===== src/rtl/layer_pkg.sv =====
// Shared types for the Layer classifier path.
package layer_pkg;

   typedef enum logic [1:0] {
      ST_IDLE,
      ST_SCAN,
      ST_DONE
   } argmax_state_e;

endpackage


===== src/rtl/layer_argmax.sv =====
// Sequential argmax over one packed vector of signed elements.
// One signed compare per cycle; valid/ready handshake on both sides.
//
// state   | meaning
// --------+-----------------------------------------------------------
// ST_IDLE | no vector held, in_ready=1
// ST_SCAN | walking elements 1..N-1 of the captured vector
// ST_DONE | result presented on out_*; may hand off to a new vector
module layer_argmax
   import layer_pkg::*;
#(
   parameter  int N          = 4,
   parameter  int DATA_WIDTH = 8,
   localparam int IDX_WIDTH  = (N > 1) ? $clog2(N) : 1
) (
   input  logic                    clk,
   input  logic                    rst_n,
   input  logic                    in_valid,
   output logic                    in_ready,
   input  logic [N*DATA_WIDTH-1:0] in_vec,
   output logic                    out_valid,
   input  logic                    out_ready,
   output logic [IDX_WIDTH-1:0]    out_idx,
   output logic [DATA_WIDTH-1:0]   out_max,
   output logic                    out_tie
);

   argmax_state_e state, state_nxt;

   logic signed [DATA_WIDTH-1:0] in_elems [N];
   logic signed [DATA_WIDTH-1:0] vec_q    [N];
   logic signed [DATA_WIDTH-1:0] best_val;
   logic signed [DATA_WIDTH-1:0] cur_elem;
   logic [IDX_WIDTH-1:0]         best_idx;
   logic [IDX_WIDTH-1:0]         scan_idx;
   logic                         tie_q;
   logic                         accept;
   logic                         last_elem;

   always_comb begin
      for (int j = 0; j < N; j++) begin
         in_elems[j] = in_vec[j*DATA_WIDTH +: DATA_WIDTH];
      end
   end

   assign in_ready  = (state == ST_IDLE) || ((state == ST_DONE) && out_ready);
   assign accept    = in_valid && in_ready;
   assign cur_elem  = vec_q[scan_idx];
   assign last_elem = (scan_idx == IDX_WIDTH'(N - 1));

   assign out_valid = (state == ST_DONE);
   assign out_idx   = best_idx;
   assign out_max   = best_val;
   assign out_tie   = tie_q;

   always_ff @(posedge clk or negedge rst_n) begin
      if (!rst_n) begin
         state <= ST_IDLE;
      end else begin
         state <= state_nxt;
      end
   end

   always_comb begin
      state_nxt = state;
      case (state)
         ST_IDLE: begin
            if (in_valid) begin
               state_nxt = (N == 1) ? ST_DONE : ST_SCAN;
            end
         end
         ST_SCAN: begin
            if (last_elem) begin
               state_nxt = ST_DONE;
            end
         end
         ST_DONE: begin
            if (out_ready) begin
               if (in_valid) begin
                  state_nxt = (N == 1) ? ST_DONE : ST_SCAN;
               end else begin
                  state_nxt = ST_IDLE;
               end
            end
         end
         default: state_nxt = ST_IDLE;
      endcase
   end

   // Lowest index wins on equality; tie only clears when a strictly larger value appears.
   always_ff @(posedge clk or negedge rst_n) begin
      if (!rst_n) begin
         for (int j = 0; j < N; j++) begin
            vec_q[j] <= '0;
         end
         best_val <= '0;
         best_idx <= '0;
         tie_q    <= 1'b0;
         scan_idx <= '0;
      end else if (accept) begin
         for (int j = 0; j < N; j++) begin
            vec_q[j] <= in_elems[j];
         end
         best_val <= in_elems[0];
         best_idx <= '0;
         tie_q    <= 1'b0;
         scan_idx <= IDX_WIDTH'(1);
      end else if (state == ST_SCAN) begin
         if (cur_elem > best_val) begin
            best_val <= cur_elem;
            best_idx <= scan_idx;
            tie_q    <= 1'b0;
         end else if (cur_elem == best_val) begin
            tie_q    <= 1'b1;
         end
         scan_idx <= scan_idx + IDX_WIDTH'(1);
      end
   end

endmodule


===== config.mk =====
export PLATFORM = asap7
export DESIGN_NAME = layer_argmax
export DESIGN_NICKNAME = d
export VERILOG_FILES = /design/src/rtl/layer_pkg.sv /design/src/rtl/layer_argmax.sv
export SDC_FILE = /design/constraint.sdc
export NUM_CORES = 1
export LEC_CHECK = 0
export BUFFER_PORTS_ARGS = -buffer_cell BUFx2_ASAP7_75t_R
export CAP_MARGIN = 40
export CORE_ASPECT_RATIO = 0.5
export CORE_MARGIN = 1
export CORE_UTILIZATION = 52
export CORNER = WC
export DETAILED_ROUTE_END_ITERATION = 16
export PLACE_DENSITY = 0.77
export SLEW_MARGIN = 20
export SYNTH_ARGS = -nofsm -noshare
export SYNTH_HDL_FRONTEND = slang
export SYNTH_SLANG_ARGS = --single-unit

===== constraint.sdc =====
# times in ps, capacitances in fF
create_clock -name clk -period 630 [get_ports clk]
set_input_delay 63 -clock clk [delete_from_list [all_inputs] [get_ports clk]]
set_output_delay 63 -clock clk [all_outputs]
set_load 2 [all_outputs]

===== asap7_excerpts/config.mk =====
# Some lines of asap7/config.mk
# The design's config.mk overrides what is set with ?=.
export DONT_USE_CELLS          = *x1p*_ASAP7* *xp*_ASAP7*
export DONT_USE_CELLS          += SDF* ICG*
export IO_PLACER_H             ?= M4
export IO_PLACER_V             ?= M5
export PLACE_DENSITY ?= 0.60
export MIN_ROUTING_LAYER       ?= M2
export MIN_CLK_ROUTING_LAYER   ?= M4
export MAX_ROUTING_LAYER       ?= M7

===== asap7_excerpts/tech.lef =====
# Some lines of asap7/lef/asap7_tech_1x_201209.lef
LAYER M2
  TYPE ROUTING ;
  DIRECTION HORIZONTAL ;
  WIDTH 0.018 ;
  PITCH 0.045 0.036 ;
END M2
LAYER M3
  TYPE ROUTING ;
  DIRECTION VERTICAL ;
  PITCH 0.036 ;
  WIDTH 0.018 ;
END M3
LAYER M4
  TYPE ROUTING ;
  DIRECTION HORIZONTAL ;
  PITCH 0.048 ;
  WIDTH 0.024 ;
END M4
LAYER M5
  TYPE ROUTING ;
  DIRECTION VERTICAL ;
  PITCH 0.048 ;
  WIDTH 0.024 ;
END M5
LAYER M6
  TYPE ROUTING ;
  DIRECTION HORIZONTAL ;
  PITCH 0.064 ;
  WIDTH 0.032 ;
END M6
LAYER M7
  TYPE ROUTING ;
  DIRECTION VERTICAL ;
  PITCH 0.064 ;
  WIDTH 0.032 ;
  TYPE ROUTING ;
  DIRECTION VERTICAL ;
END M7
# Some lines of asap7/lef/asap7sc7p5t_28_R_1x_220121a.lef
SITE asap7sc7p5t
  CLASS CORE ;
  SIZE 0.054 BY 0.270 ;
END asap7sc7p5t

===== asap7_excerpts/setRC.tcl =====
# Some lines of asap7/setRC.tcl
# kohm/um and fF/um, for estimates until the routed wires are extracted.
set_layer_rc -layer M2 -resistance 4.62311E-02 -capacitance 1.84542E-01
set_layer_rc -layer M3 -resistance 3.63251E-02 -capacitance 1.53955E-01
set_layer_rc -layer M4 -resistance 2.03083E-02 -capacitance 1.89434E-01
set_layer_rc -layer M5 -resistance 1.93005E-02 -capacitance 1.71593E-01
set_layer_rc -layer M6 -resistance 1.18619E-02 -capacitance 1.76146E-01
set_layer_rc -layer M7 -resistance 1.25311E-02 -capacitance 1.47030E-01
set_wire_rc -signal -resistance 3.23151E-02 -capacitance 1.73323E-01
set_wire_rc -clock -resistance 5.13971E-02 -capacitance 1.44549E-01

===== asap7_excerpts/cells.lib =====
/* An excerpt, not the whole library; the values are those that the flow read. Cells: for some kinds
   of gate, the type with the most instances after synthesis of run 1. It also covers part of the
   worst setup path after layout of run 1. Delay tables are given for some arcs of that path, cut to
   the rows and columns near its slews and loads. Where several tables fit an arc's edges, the
   slowest sets its delay; tables that set no delay on this path are left out. Units and nominal
   conditions, the same in each file, are given once. Other cells, attributes and tables are
   omitted. */
/* asap7/lib/NLDM/asap7sc7p5t_AO_RVT_SS_nldm_211120.lib.gz */
library (asap7sc7p5t_AO_RVT_SS_nldm_211120) {
  delay_model : table_lookup;
  capacitive_load_unit (1,ff);
  leakage_power_unit : "1pW";
  time_unit : "1ps";
  voltage_unit : "1V";
  nom_temperature : 100;
  nom_voltage : 0.63;
  operating_conditions (PVT_0P63V_100C) {
    process : 1;
    temperature : 100;
    voltage : 0.63;
  }
  lu_table_template (delay_template_7x7_x1) {
    variable_1 : input_net_transition;
    variable_2 : total_output_net_capacitance;
  }
  cell (AO211x2_ASAP7_75t_R) {
    area : 0.23328;
    pin (Y) {
      direction : output;
      function : "(A1 * A2) + (B) + (C)";
      timing () {
        related_pin : "C";
        timing_sense : positive_unate;
        timing_type : combinational;
        when : "(A1 * !A2 * !B)";
        cell_fall (delay_template_7x7_x1) {
          index_1 ("40, 80");
          index_2 ("1.44, 2.88, 5.76");
          values ( \
            "43.6756, 48.9364, 57.5958", \
            "51.4716, 56.9572, 65.923" \
          );
        }
      }
    }
    pin (A1) {
      direction : input;
      capacitance : 0.843544;
    }
    pin (A2) {
      direction : input;
      capacitance : 0.793978;
    }
    pin (B) {
      direction : input;
      capacitance : 0.768002;
    }
    pin (C) {
      direction : input;
      capacitance : 0.807729;
    }
  }
  cell (AO21x1_ASAP7_75t_R) {
    area : 0.08748;
    leakage_power () {
      value : 1595.57;
    }
    pin (Y) {
      direction : output;
      function : "(A1 * A2) + (B)";
    }
    pin (A1) {
      direction : input;
      capacitance : 0.514506;
    }
    pin (A2) {
      direction : input;
      capacitance : 0.528252;
    }
    pin (B) {
      direction : input;
      capacitance : 0.529141;
    }
  }
}
/* asap7/lib/NLDM/asap7sc7p5t_INVBUF_RVT_SS_nldm_220122.lib.gz */
library (asap7sc7p5t_INVBUF_RVT_SS_nldm_211120) {
  lu_table_template (delay_template_7x7_x1) {
    variable_1 : input_net_transition;
    variable_2 : total_output_net_capacitance;
  }
  cell (BUFx6f_ASAP7_75t_R) {
    area : 0.1458;
    pin (Y) {
      direction : output;
      function : "A";
      timing () {
        related_pin : "A";
        timing_sense : positive_unate;
        timing_type : combinational;
        cell_rise (delay_template_7x7_x1) {
          index_1 ("20, 40, 80");
          index_2 ("11.52, 23.04, 46.08");
          values ( \
            "36.5101, 49.2132, 74.2049", \
            "43.1712, 55.8653, 80.8319", \
            "52.7456, 65.4894, 90.5078" \
          );
        }
      }
    }
    pin (A) {
      direction : input;
      capacitance : 1.11924;
    }
  }
}
/* asap7/lib/NLDM/asap7sc7p5t_OA_RVT_SS_nldm_211120.lib.gz */
library (asap7sc7p5t_OA_RVT_SS_nldm_211120) {
  lu_table_template (delay_template_7x7_x1) {
    variable_1 : input_net_transition;
    variable_2 : total_output_net_capacitance;
  }
  cell (OA21x2_ASAP7_75t_R) {
    area : 0.10206;
    pin (Y) {
      direction : output;
      function : "(A1 * B) + (A2 * B)";
      timing () {
        related_pin : "A2";
        timing_sense : positive_unate;
        timing_type : combinational;
        cell_fall (delay_template_7x7_x1) {
          index_1 ("20, 40");
          index_2 ("1.44, 2.88, 5.76");
          values ( \
            "40.2472, 45.5464, 54.2292", \
            "46.4492, 51.7218, 60.1648" \
          );
        }
      }
    }
    pin (A1) {
      direction : input;
      capacitance : 0.513005;
    }
    pin (A2) {
      direction : input;
      capacitance : 0.542924;
    }
    pin (B) {
      direction : input;
      capacitance : 0.531608;
    }
  }
}
/* asap7/lib/NLDM/asap7sc7p5t_SEQ_RVT_SS_nldm_220123.lib */
library (asap7sc7p5t_SEQ_RVT_SS_nldm_220123) {
  cell (DFFASRHQNx1_ASAP7_75t_R) {
    area : 0.37908;
    leakage_power () {
      value : 4004.39;
    }
    pin (QN) {
      direction : output;
      function : "IQN";
    }
    pin (CLK) {
      direction : input;
      capacitance : 0.433982;
    }
    pin (D) {
      direction : input;
      capacitance : 0.527811;
    }
    pin (RESETN) {
      direction : input;
      capacitance : 0.704025;
    }
    pin (SETN) {
      direction : input;
      capacitance : 1.02641;
    }
    ff (IQN,IQNN) {
      clear : "!SETN";
      clocked_on : "CLK";
      next_state : "!D";
      preset : "!RESETN";
    }
  }
}
/* asap7/lib/NLDM/asap7sc7p5t_SIMPLE_RVT_SS_nldm_211120.lib.gz */
library (asap7sc7p5t_SIMPLE_RVT_SS_nldm_211120) {
  lu_table_template (delay_template_7x7_x1) {
    variable_1 : input_net_transition;
    variable_2 : total_output_net_capacitance;
  }
  cell (NOR2x1_ASAP7_75t_R) {
    area : 0.08748;
    leakage_power () {
      value : 1352.53;
    }
    pin (Y) {
      direction : output;
      function : "(!A * !B)";
    }
    pin (A) {
      direction : input;
      capacitance : 0.940205;
    }
    pin (B) {
      direction : input;
      capacitance : 0.955654;
    }
  }
  cell (OR5x1_ASAP7_75t_R) {
    area : 0.11664;
    pin (Y) {
      direction : output;
      function : "(A) + (B) + (C) + (D) + (E)";
      timing () {
        related_pin : "E";
        timing_sense : positive_unate;
        timing_type : combinational;
        cell_fall (delay_template_7x7_x1) {
          index_1 ("5, 10, 20");
          index_2 ("0.72, 1.44, 2.88");
          values ( \
            "70.6392, 77.7301, 88.9244", \
            "71.802, 78.8959, 90.0949", \
            "73.7134, 80.7947, 91.9709" \
          );
        }
      }
    }
    pin (A) {
      direction : input;
      capacitance : 0.483058;
    }
    pin (B) {
      direction : input;
      capacitance : 0.434739;
    }
    pin (C) {
      direction : input;
      capacitance : 0.433194;
    }
    pin (D) {
      direction : input;
      capacitance : 0.434474;
    }
    pin (E) {
      direction : input;
      capacitance : 0.47167;
    }
  }
}

# The excerpt's cells in the synthesized netlist of run 1
[synth_cells_by_type]
columns = ["lib_cell", "n", "total_area_um2"]
rows = [
  ["DFFASRHQNx1", 47, 17.817],
  ["AO21x1", 44, 3.849],
  ["NOR2x1", 29, 2.537],
  ["AO211x2", 10, 2.333],
  ["OA21x2", 9, 0.919],
  ["BUFx6f", 1, 0.146],
  ["OR5x1", 1, 0.117],
  ["other types (23)", 132, 11.868],
  ["total", 273, 39.585],
]

# Worst setup path after layout of run 1, arc by arc
# Loads are pin plus wire capacitance. Wire resistance can move a delay away from a plain table lookup.
[layout_launch]
kind = "register to register"
launch_clock_arrival_ps = 81.7
[layout_arcs]
columns = ["lib_cell", "arc", "edge_in_out", "wire_delay_in_ps", "input_slew_ps", "fanout", "load_cap_fF", "cell_delay_ps"]
rows = [
  ["DFFASRHQNx1", "CLK -> QN", "rise -> rise", 0.0, 38.7, 2, 1.71, 98.1],
  ["BUFx6f", "A -> Y", "rise -> rise", 0.1, 45.6, 24, 18.88, 50.0],
  ["NAND2x1", "B -> Y", "rise -> fall", 5.4, 57.6, 1, 0.47, 17.8],
  ["OA211x2", "B -> Y", "fall -> fall", 0.0, 19.5, 4, 3.29, 65.0],
  ["OA21x2", "A2 -> Y", "fall -> fall", 0.3, 34.0, 2, 1.59, 45.1],
  ["OR5x1", "E -> Y", "fall -> fall", 0.1, 18.6, 2, 2.19, 86.2],
  ["AO211x2", "C -> Y", "fall -> fall", 0.2, 42.7, 1, 0.71, 41.5],
  ["AO221x1", "A1 -> Y", "fall -> fall", 0.1, 13.3, 2, 1.25, 49.7],
  ["BUFx5", "A -> Y", "fall -> fall", 0.1, 24.4, 15, 12.36, 51.8],
  ["OA21x2", "A2 -> Y", "fall -> fall", 2.4, 38.3, 1, 0.43, 42.2],
  ["AO32x1", "B2 -> Y", "fall -> fall", 0.0, 14.8, 1, 0.62, 45.0],
]
[layout_capture]
arrival_time_ps = 683.0
required_ps = 706.4
setup_slack_ps = 23.4

==> results.sh, run 1 <==
export IMPL_fin_ws_ps=23.44
export IMPL_synth_top_area_share_pct=45.01
export IMPL_path_class="reg2reg"
export IMPL_fin_crit_ps=606.6
export IMPL_drv_cap=0
export IMPL_dp_cells=394
export IMPL_grt_max_degree=31
export IMPL_synthSimpleGateAreaFrac_pct=18.60
export IMPL_drive_gt1_share_pct=31.84
export IMPL_coreArea_um2=73.13
export IMPL_tns_ps=0
export IMPL_grt_pass1_vias=2719
export IMPL_vias=2734
export IMPL_cp_start_kind="register"
export IMPL_clockBufferDepth=2
export IMPL_fmax_mhz=1649
export IMPL_io_pins=49
export IMPL_die_h_um=8.169
export IMPL_drv_slew=0
export IMPL_ctsHoldBuffers=0
export IMPL_grt_overflow_total=0
export IMPL_peakVddDrop_uv=3956
export IMPL_clock_sinks=47
export IMPL_start_util_pct=54.13
export IMPL_wl_per_cell_um=1.878
export IMPL_finClkSkew_ps=5.852
export IMPL_synth_compound_area_share_pct=25.49
export IMPL_cts_buffers_inserted=5
export IMPL_hold_viol_final=0
export IMPL_syn_instance_count=273
export IMPL_viasPerCell=6.801
export IMPL_clk_pin_slew_ps=39
export IMPL_setup_violations=0
export IMPL_finalNonFillerCells=402
export IMPL_synthAdderAreaFrac_pct=0.6630
export IMPL_synth_area_leaders="DFFASRHQNx1 45%, AO21x1 9.7%, NOR2x1 6.4%"
export IMPL_power_density_nw_per_um2=9847
export IMPL_run_status="complete, no violations"
export IMPL_drt_iter0_markers=85
export IMPL_grt_use_total_pct=8.212
export IMPL_yosysSeqAreaShare_pct=45.01
export IMPL_dp_hpwl_um=556.9
export IMPL_n_antenna_cell=0
export IMPL_syn_to_final_growth_pct=15.51
export IMPL_cts_tree="built"
export IMPL_portBuffers=48
export IMPL_wl_m4_um=103
export IMPL_slew_headroom_pct=34.05
export IMPL_worst_path_max_fanout=24
export IMPL_synthXorXnorAreaFrac_pct=1.215
export IMPL_synth_distinct_cells=30
export IMPL_fin_crit_sh_pct=96.28
export IMPL_m2_length_um=263
export IMPL_nets=393
export IMPL_ys_warn_count=1
export IMPL_synth_comb_area_leader="compound AO/OA/AOI/OAI gates"
export IMPL_routed_wirelength_um=755
export IMPL_wl_m3_um=347
export IMPL_drtAntennaViolNets=0
export IMPL_tightest_slew_ps=211.0
export IMPL_htreeDepth=2
export IMPL_crit_path_end_kind="register"
export IMPL_hold_class="in2reg"
export IMPL_cp_required_ps=706
export IMPL_cts_root_buf="BUFx4"
export IMPL_drc=0
export IMPL_ys_ff_latch=47
export IMPL_rows=22
export IMPL_pre_cts_ws_ps=32.40
export IMPL_cellLeakagePower_nw=384.3
export IMPL_drt_first_pass_iters=3
export IMPL_grt_pass1_wl_um=1256
export IMPL_fp_dieArea_um2=117.1
export IMPL_crit_arrival_ps=683
export IMPL_clk_latency_ps=83
export IMPL_routabilityCongestion=0.5197
export IMPL_ctsResizeCount=0
export IMPL_syn_avg_cell_area_um2=0.1450
export IMPL_die_width_um=14.34
export IMPL_yosysTopAreaCell="DFFASRHQNx1"
export IMPL_rsz0062_at_grt="no"
export IMPL_postCtsSetupRepairBufs=0
export IMPL_syn_area_um2=39.59
-- logic make-up after synthesis --
logic type	after synthesis
other	1
buffers and inverters	51
and+or+nand+nor	82
AOI/OAI and AO/OA	87
DFF	47
xor gates and xnor gates	3
adders and majority gates	2
-- power by group --
group          leakage, nW  internal, mW  switching, mW
combinational          259         0.135          0.128
sequential             110         0.118         0.0268
clock                 15.8        0.0208         0.0208
total                  384         0.274          0.176
-- metrics by stage --
| step | power (mW) | util, % | hold WS (ps) | cell area (um2) |
|---|---|---|---|---|
| 2_1_floorplan | 0.3947 | - | 34.75 | 41.60 |
| 3_3_place_gp | 0.4032 | 61.24 | 99.24 | 44.79 |
| 3_5_place_dp | 0.4083 | 61.24 | 99.47 | 44.79 |
| 4_1_cts | 0.4502 | 62.52 | 4.814 | 45.72 |
| 5_1_grt | 0.4668 | 62.52 | 1.560 | 45.72 |
| 6_report | 0.4502 | 62.52 | 4.542 | 45.72 |
-- Yosys cell counts --
master	n
TIEHIx1	1
AO21x1	44
INVx1	25
OA31x2	1
AND4x1	1
BUFx12f	2
BUFx3	7
OA21x2	9
AO211x2	10
OR5x1	1
XNOR2x2	3
BUFx6f	1
AND2x2	12
DFFASRHQNx1	47
INVx2	1
MAJx2	2
AO221x1	1
OA211x2	11
OAI21x1	2
NOR3x1	1
OR2x2	1
NAND3x1	1
NOR2x1	29
AOI211x1	1
AO32x1	6
AND3x1	11
AOI21x1	2
OR3x1	3
NAND2x1	22
BUFx2	15
-- final timing paths --
| kind | cells past startpoint | end | from | slack [ps] |
|---|---|---|---|---|
| min in group asynchronous | 1 | vec_q[9] | rst_n | 11 |
| worst max register to register | 10 | out_max[0] | scan_idx[1] | 23 |
| worst min register to register | 2 | vec_q[26] | vec_q[26] | 102 |
| worst max-delay path | 10 | out_max[0] | scan_idx[1] | 23 |
| max in group asynchronous | 2 | out_idx[1] | rst_n | 460 |
| worst min-delay path | 2 | vec_q[21] | in_vec[13] | 5 |
-- layout make-up --
class	instances	area (um2)
Tie cell	47	2.056
Inverter	26	1.152
Timing Repair Buffer	56	4.287
Clock buffer	8	0.9331
Tap cell	44	1.283
Fill cell	403	27.41
Multi-Input combinational cell	174	18.20
Sequential cell	47	17.82
-- placed cells by master, fill, tap and decap left out, types with 2 or more instances in the layout --
cell	instances
AND2x2	12
AND3x1	11
AO211x2	10
AO21x1	44
AO32x1	6
AOI21x1	2
BUFx2	53
BUFx4	5
BUFx6f	2
BUFx8	2
DFFASRHQNx1	47
INVx1	25
MAJx2	2
NAND2x1	22
NOR2x1	29
OA211x2	11
OA21x2	9
OAI21x1	2
OR3x1	3
TIEHIx1	47
XNOR2x2	3
-- metal layers --
layer | GRT usage [%] | vias to the layer above | share of wire (%)
M5 | 3.026 | 0 | 5.3
M6 | 0 | 0 | 0
M3 | 15.96 | 200 | 46
M7 | 0 | - | 0
M4 | 3.369 | 38 | 14
M2 | 17.99 | 1462 | 35
M1 | - | 1034 | -
-- registers in the layout, indices dropped and copies added (netlist names) --
| register | cells |
|---|---|
| out_tie | 1 |
| out_idx | 2 |
| vec_q | 32 |
| state | 2 |
| scan_idx | 2 |
| out_max | 8 |
-- critical path, cell delays in order, from the launching register on --
cell and delay [ps]:
DFFASRHQNx1 98, BUFx6f 50, NAND2x1 18, OA211x2 65, OA21x2 45, OR5x1 86, AO211x2 42, AO221x1 50
BUFx5 52, OA21x2 42, AO32x1 45
Note: power is estimated with default switching activity, not from simulation.
==> run 2: changes to the inputs <==
- CORE_UTILIZATION: 52 -> 55
- PLACE_DENSITY: 0.77 -> 0.78
- clock period: 630 -> 770 ps (I/O delays scaled with it)
==> run 2 against run 1 <==
Sequential power shrank 18%; critical path depth is the same; count of clock-buffer cells in the layout shrank 1; via count shrank 1.5%; largest power group unchanged; highest routed layer unchanged.
==> results.sh, run 2 (synthesized netlist as in run 1, its figures left out) <==
export IMPL_grt_pass1_wl_um=1235
export IMPL_postCtsSetupRepairBufs=0
export IMPL_drv_slew=0
export IMPL_hold_viol_final=0
export IMPL_die_width_um=14.00
export IMPL_fin_crit_sh_pct=88.43
export IMPL_cts_tree="built"
export IMPL_clock_sinks=47
export IMPL_drive_gt1_share_pct=31.84
export IMPL_crit_arrival_ps=760
export IMPL_clockBufferDepth=2
export IMPL_routed_wirelength_um=751
export IMPL_largest_register="vec_q"
export IMPL_fmax_mhz=1469
export IMPL_cp_start_kind="register"
export IMPL_drt_first_pass_iters=3
export IMPL_grt_max_degree=27
export IMPL_drc=0
export IMPL_design_area_um2=45.85
export IMPL_tightest_slew_ps=206.3
export IMPL_wl_per_cell_um=1.878
export IMPL_fp_dieArea_um2=112.0
export IMPL_syn_to_final_growth_pct=15.84
export IMPL_wl_m3_um=337
export IMPL_finClkSkew_ps=6.423
export IMPL_hold_class="in2async"
export IMPL_coreArea_um2=67.67
export IMPL_routabilityCongestion=0.5289
export IMPL_seqPwrFrac_pct=31.9
export IMPL_most_common_layout_cells="51 x BUFx2, 47 x DFFASRHQNx1, 47 x TIEHIx1"
export IMPL_grt_pass1_vias=2645
export IMPL_wl_m4_um=96
export IMPL_tns_ps=0
export IMPL_cellLeakagePower_nw=392.3
export IMPL_nets=393
export IMPL_power_density_nw_per_um2=8112
export IMPL_htreeDepth=2
export IMPL_portBuffers=48
export IMPL_viasPerCell=6.733
export IMPL_final_common_cell="BUFx2"
export IMPL_cp_required_ps=849
export IMPL_dp_cells=392
export IMPL_rows=21
export IMPL_setup_violations=0
export IMPL_n_antenna_cell=0
export IMPL_cts_root_buf="BUFx4"
export IMPL_largest_reg_flops=32
export IMPL_crit_path_end_kind="register"
export IMPL_start_util_pct=58.50
export IMPL_clk_latency_ps=86
export IMPL_worst_path_max_fanout=26
export IMPL_clk_pin_slew_ps=42
export IMPL_die_h_um=7.999
export IMPL_vias=2693
export IMPL_rsz0062_at_grt="no"
export IMPL_slew_headroom_pct=35.54
export IMPL_p_sw_share_pct=39.17
export IMPL_ctsResizeCount=0
export IMPL_top_layer="M5"
export IMPL_fin_crit_ps=680.9
export IMPL_p_comb_share_pct=58.6
export IMPL_drtAntennaViolNets=0
export IMPL_clock_power_share_pct=9.5
export IMPL_run_status="complete, no violations"
export IMPL_dp_hpwl_um=566.9
export IMPL_dpl_cell_area_um2=44.89
export IMPL_m2_length_um=279
export IMPL_finalNonFillerCells=400
export IMPL_path_class="reg2reg"
export IMPL_peakVddDrop_uv=3010
export IMPL_drt_iter0_markers=61
export IMPL_ctsHoldBuffers=0
export IMPL_io_pins=49
export IMPL_grt_overflow_total=0
export IMPL_hold_ws_ps=9.276
export IMPL_p_int_uw=225.9
export IMPL_drv_cap=0
export IMPL_p_switching_uw=145.7
export IMPL_grt_use_total_pct=8.624
export IMPL_cts_buffers_inserted=5
[run 2: worst paths after layout]
check	depth (start not counted)	slack, ps	start	to
worst max-delay path	10	89	scan_idx[1]	out_max[6]
worst min-delay path	1	9	rst_n	vec_q[16]
worst max register to register	10	89	scan_idx[1]	out_max[6]
worst min register to register	2	102	vec_q[7]	vec_q[7]
max in group asynchronous	2	588	rst_n	vec_q[2]
min in group clk	2	15	in_vec[24]	vec_q[0]
[run 2: metrics by stage]
stage	utilization, %	setup WS (ps)	total power, mW
6_report	67.77	89.06	0.3719
5_1_grt	67.77	74.37	0.3856
4_1_cts	67.77	99.34	0.3719
3_5_place_dp	66.34	105.7	0.3363
3_3_place_gp	65.40	58.71	0.3258
2_1_floorplan	-	159.0	0.3230
[run 2: final cells by class]
class	count	area [um2]
Clock buffer	7	0.8894
Fill cell	367	21.81
Inverter	26	1.152
Multi-Input combinational cell	174	18.20
Sequential cell	47	17.82
Tap cell	42	1.225
Clock inverter	1	0.07290
Timing Repair Buffer	56	4.447
Tie cell	47	2.056
[run 2: power by group through the flow]
| stage | combinational, mW | clock (mW) | sequential, mW |
|---|---|---|---|
| 2_1_floorplan | 0.206 | 0 | 0.117 |
| 4_1_cts | 0.217 | 0.0359 | 0.119 |
| 3_3_place_gp | 0.206 | 0 | 0.120 |
| 3_5_place_dp | 0.216 | 0 | 0.120 |
| 5_1_grt | 0.228 | 0.0376 | 0.120 |
| 6_report | 0.218 | 0.0355 | 0.119 |
[run 2: worst max-delay path, stage by stage, from the launching register on]
cell,delay [ps]
DFFASRHQNx1,107
BUFx3,72
INVx2,59
AO211x2,67
AOI21x1,22
OR5x1,75
AO211x2,42
AO221x1,82
BUFx4f,56
OA21x2,40
AO32x1,45
[run 2: per-layer routing]
layer	track usage, %	vias to the layer above
M7	0	-
M6	0	0
M5	3.872	0
M4	2.935	38
M3	15.27	197
M2	20.86	1424
M1	-	1034
==> run 3: changes to the inputs <==
- PLACE_DENSITY: 0.78 -> 0.87
==> run 3 against run 2 <==
Die area unchanged; wire length up 0.40%; register-to-register slack improved by 24 ps; highest routed layer unchanged; hold slack better by 2.4 ps; combinational power is 2% lower; total power shrank 1.8%; critical path depth did not move; maximum frequency grew 3.6%; critical endpoint is now out_max[4]; first-iteration DRC count increased by 110%; non-clock buffer count fell by 3; critical path type unchanged; sequential power barely moved.
==> results.sh, run 3 (synthesized netlist as in run 1, its figures left out) <==
export IMPL_utilization_pct=66.90
export IMPL_ctsResizeCount=0
export IMPL_n_fill_cell=322
export IMPL_clock_sinks=47
export IMPL_drv_cap=0
export IMPL_htreeDepth=2
export IMPL_syn_to_final_growth_pct=14.36
export IMPL_clk_latency_ps=83
export IMPL_io_pins=49
export IMPL_grt_pass1_vias=2568
export IMPL_fp_dieArea_um2=112.0
export IMPL_cts_buffers_inserted=5
export IMPL_crit_arrival_ps=713
export IMPL_drt_first_pass_iters=4
export IMPL_slowest_delay_ps=92
export IMPL_cts_root_buf="BUFx4"
export IMPL_portBuffers=48
export IMPL_start_util_pct=58.50
export IMPL_rsz0062_at_grt="no"
export IMPL_tightest_slew_ps=208.0
export IMPL_fmax_mhz=1521
export IMPL_drive_gt1_share_pct=31.27
export IMPL_clockBufferDepth=2
export IMPL_n_antenna_cell=0
export IMPL_finClkSkew_ps=6.145
export IMPL_drt_iter0_markers=130
export IMPL_cp_required_ps=825
export IMPL_multi_input_comb_area_um2=18.20
export IMPL_cts_tree="built"
export IMPL_power_density_nw_per_um2=8064
export IMPL_routabilityCongestion=0.5320
export IMPL_crit_path_frequent_cell="AO211x2"
export IMPL_pre_cts_ws_ps=120.2
export IMPL_path_class="reg2reg"
export IMPL_nets=390
export IMPL_peakVddDrop_uv=3344
export IMPL_dpl_cell_area_um2=44.41
export IMPL_cp_start_kind="register"
export IMPL_grt_max_degree=31
export IMPL_most_common_layout_cells="52 x BUFx2, 47 x DFFASRHQNx1, 47 x TIEHIx1"
export IMPL_largest_register="vec_q"
export IMPL_grt_overflow_total=0
export IMPL_clk_pin_slew_ps=40
export IMPL_path_cells="BUFx3 > INVx2 > AO211x2 > AND3x1 > AO211x2 > OA211x2 > AO221x1 > BUFx6f > OA31x2 > AO32x1"
export IMPL_rows=21
export IMPL_wl_per_cell_um=1.899
export IMPL_worst_path_max_fanout=28
export IMPL_seqCellArea_um2=17.82
export IMPL_tns_ps=0
export IMPL_hold_class="in2async"
export IMPL_die_width_um=14.00
export IMPL_hold_viol_final=0
export IMPL_crit_path_top_delay_cell="DFFASRHQNx1"
export IMPL_vias=2805
export IMPL_routed_wirelength_um=754
export IMPL_drc=0
export IMPL_crit_path_end_kind="register"
export IMPL_drtAntennaViolNets=0
export IMPL_power_uw=365.1
export IMPL_dp_hpwl_um=559.3
export IMPL_largest_reg_flops=32
export IMPL_run_status="complete, no violations"
export IMPL_fin_ws_ps=112.6
export IMPL_slew_headroom_pct=35.01
export IMPL_fin_crit_sh_pct=85.38
export IMPL_dp_cells=389
export IMPL_fin_crit_ps=657.4
export IMPL_grt_use_total_pct=8.371
export IMPL_ctsHoldBuffers=0
export IMPL_grt_pass1_wl_um=1236
export IMPL_design_area_um2=45.27
export IMPL_final_common_cell="BUFx2"
export IMPL_finalNonFillerCells=397
export IMPL_drv_slew=0
export IMPL_postCtsSetupRepairBufs=0
export IMPL_setup_violations=0
export IMPL_hold_ws_ps=11.67
export IMPL_die_h_um=7.999
export IMPL_viasPerCell=7.065
export IMPL_coreArea_um2=67.67
export IMPL_cellLeakagePower_nw=376.8
run 3: cell count changes in the layout (fill, tap and decap cells not counted), sizes merged:
cell	delta
INV	-1
BUF	-2
run 3: worst max-delay path: cells and delay by family, from the launching register on:
kind | cells | cell delay [ps]
AO/OA/AOI/OAI | 6 | 306
buffers and inverters | 3 | 184
flip-flops | 1 | 92
AND/OR/NAND/NOR | 1 | 43
run 3: power breakdown:
part / internal (mW) / switching, mW / leakage [nW]
Combinational: 0.108 / 0.105 / 253
Sequential: 0.0967 / 0.0220 / 110
Clock: 0.0154 / 0.0174 / 14.4
Total: 0.220 / 0.145 / 377
run 3: layout make-up:
| cell class | count | share of cell area, % |
|---|---|---|
| clock buffers | 8 | 1.900 |
| inverters | 26 | 2.544 |
| multi-input cells | 174 | 40.19 |
| flip-flops and latches | 47 | 39.36 |
| well taps | 42 | 2.705 |
| tie cells | 47 | 4.541 |
| repair buffers | 53 | 8.760 |
run 3: metal layers:
| metal | up-vias | global-route usage (%) | wire, um |
|---|---|---|---|
| M2 | 1498 | 19.81 | 264 |
| M5 | 0 | 2.569 | 33 |
| M6 | 0 | 0 | 0 |
| M1 | 1028 | - | - |
| M7 | - | 0 | 0 |
| M4 | 42 | 2.687 | 93 |
| M3 | 237 | 16.18 | 363 |
run 3: path summary, 6_finish.rpt:
| path | from | to | cells past startpoint | slack [ps] |
|---|---|---|---|---|
| worst min register to register | vec_q[2] | vec_q[2] | 2 | 103 |
| min in group clk | in_vec[23] | vec_q[15] | 2 | 18 |
| max in group asynchronous | rst_n | out_max[7] | 2 | 592 |
| worst min-delay path | rst_n | out_max[1] | 1 | 12 |
| worst max-delay path | scan_idx[1] | out_max[4] | 10 | 113 |
| worst max register to register | scan_idx[1] | out_max[4] | 10 | 113 |
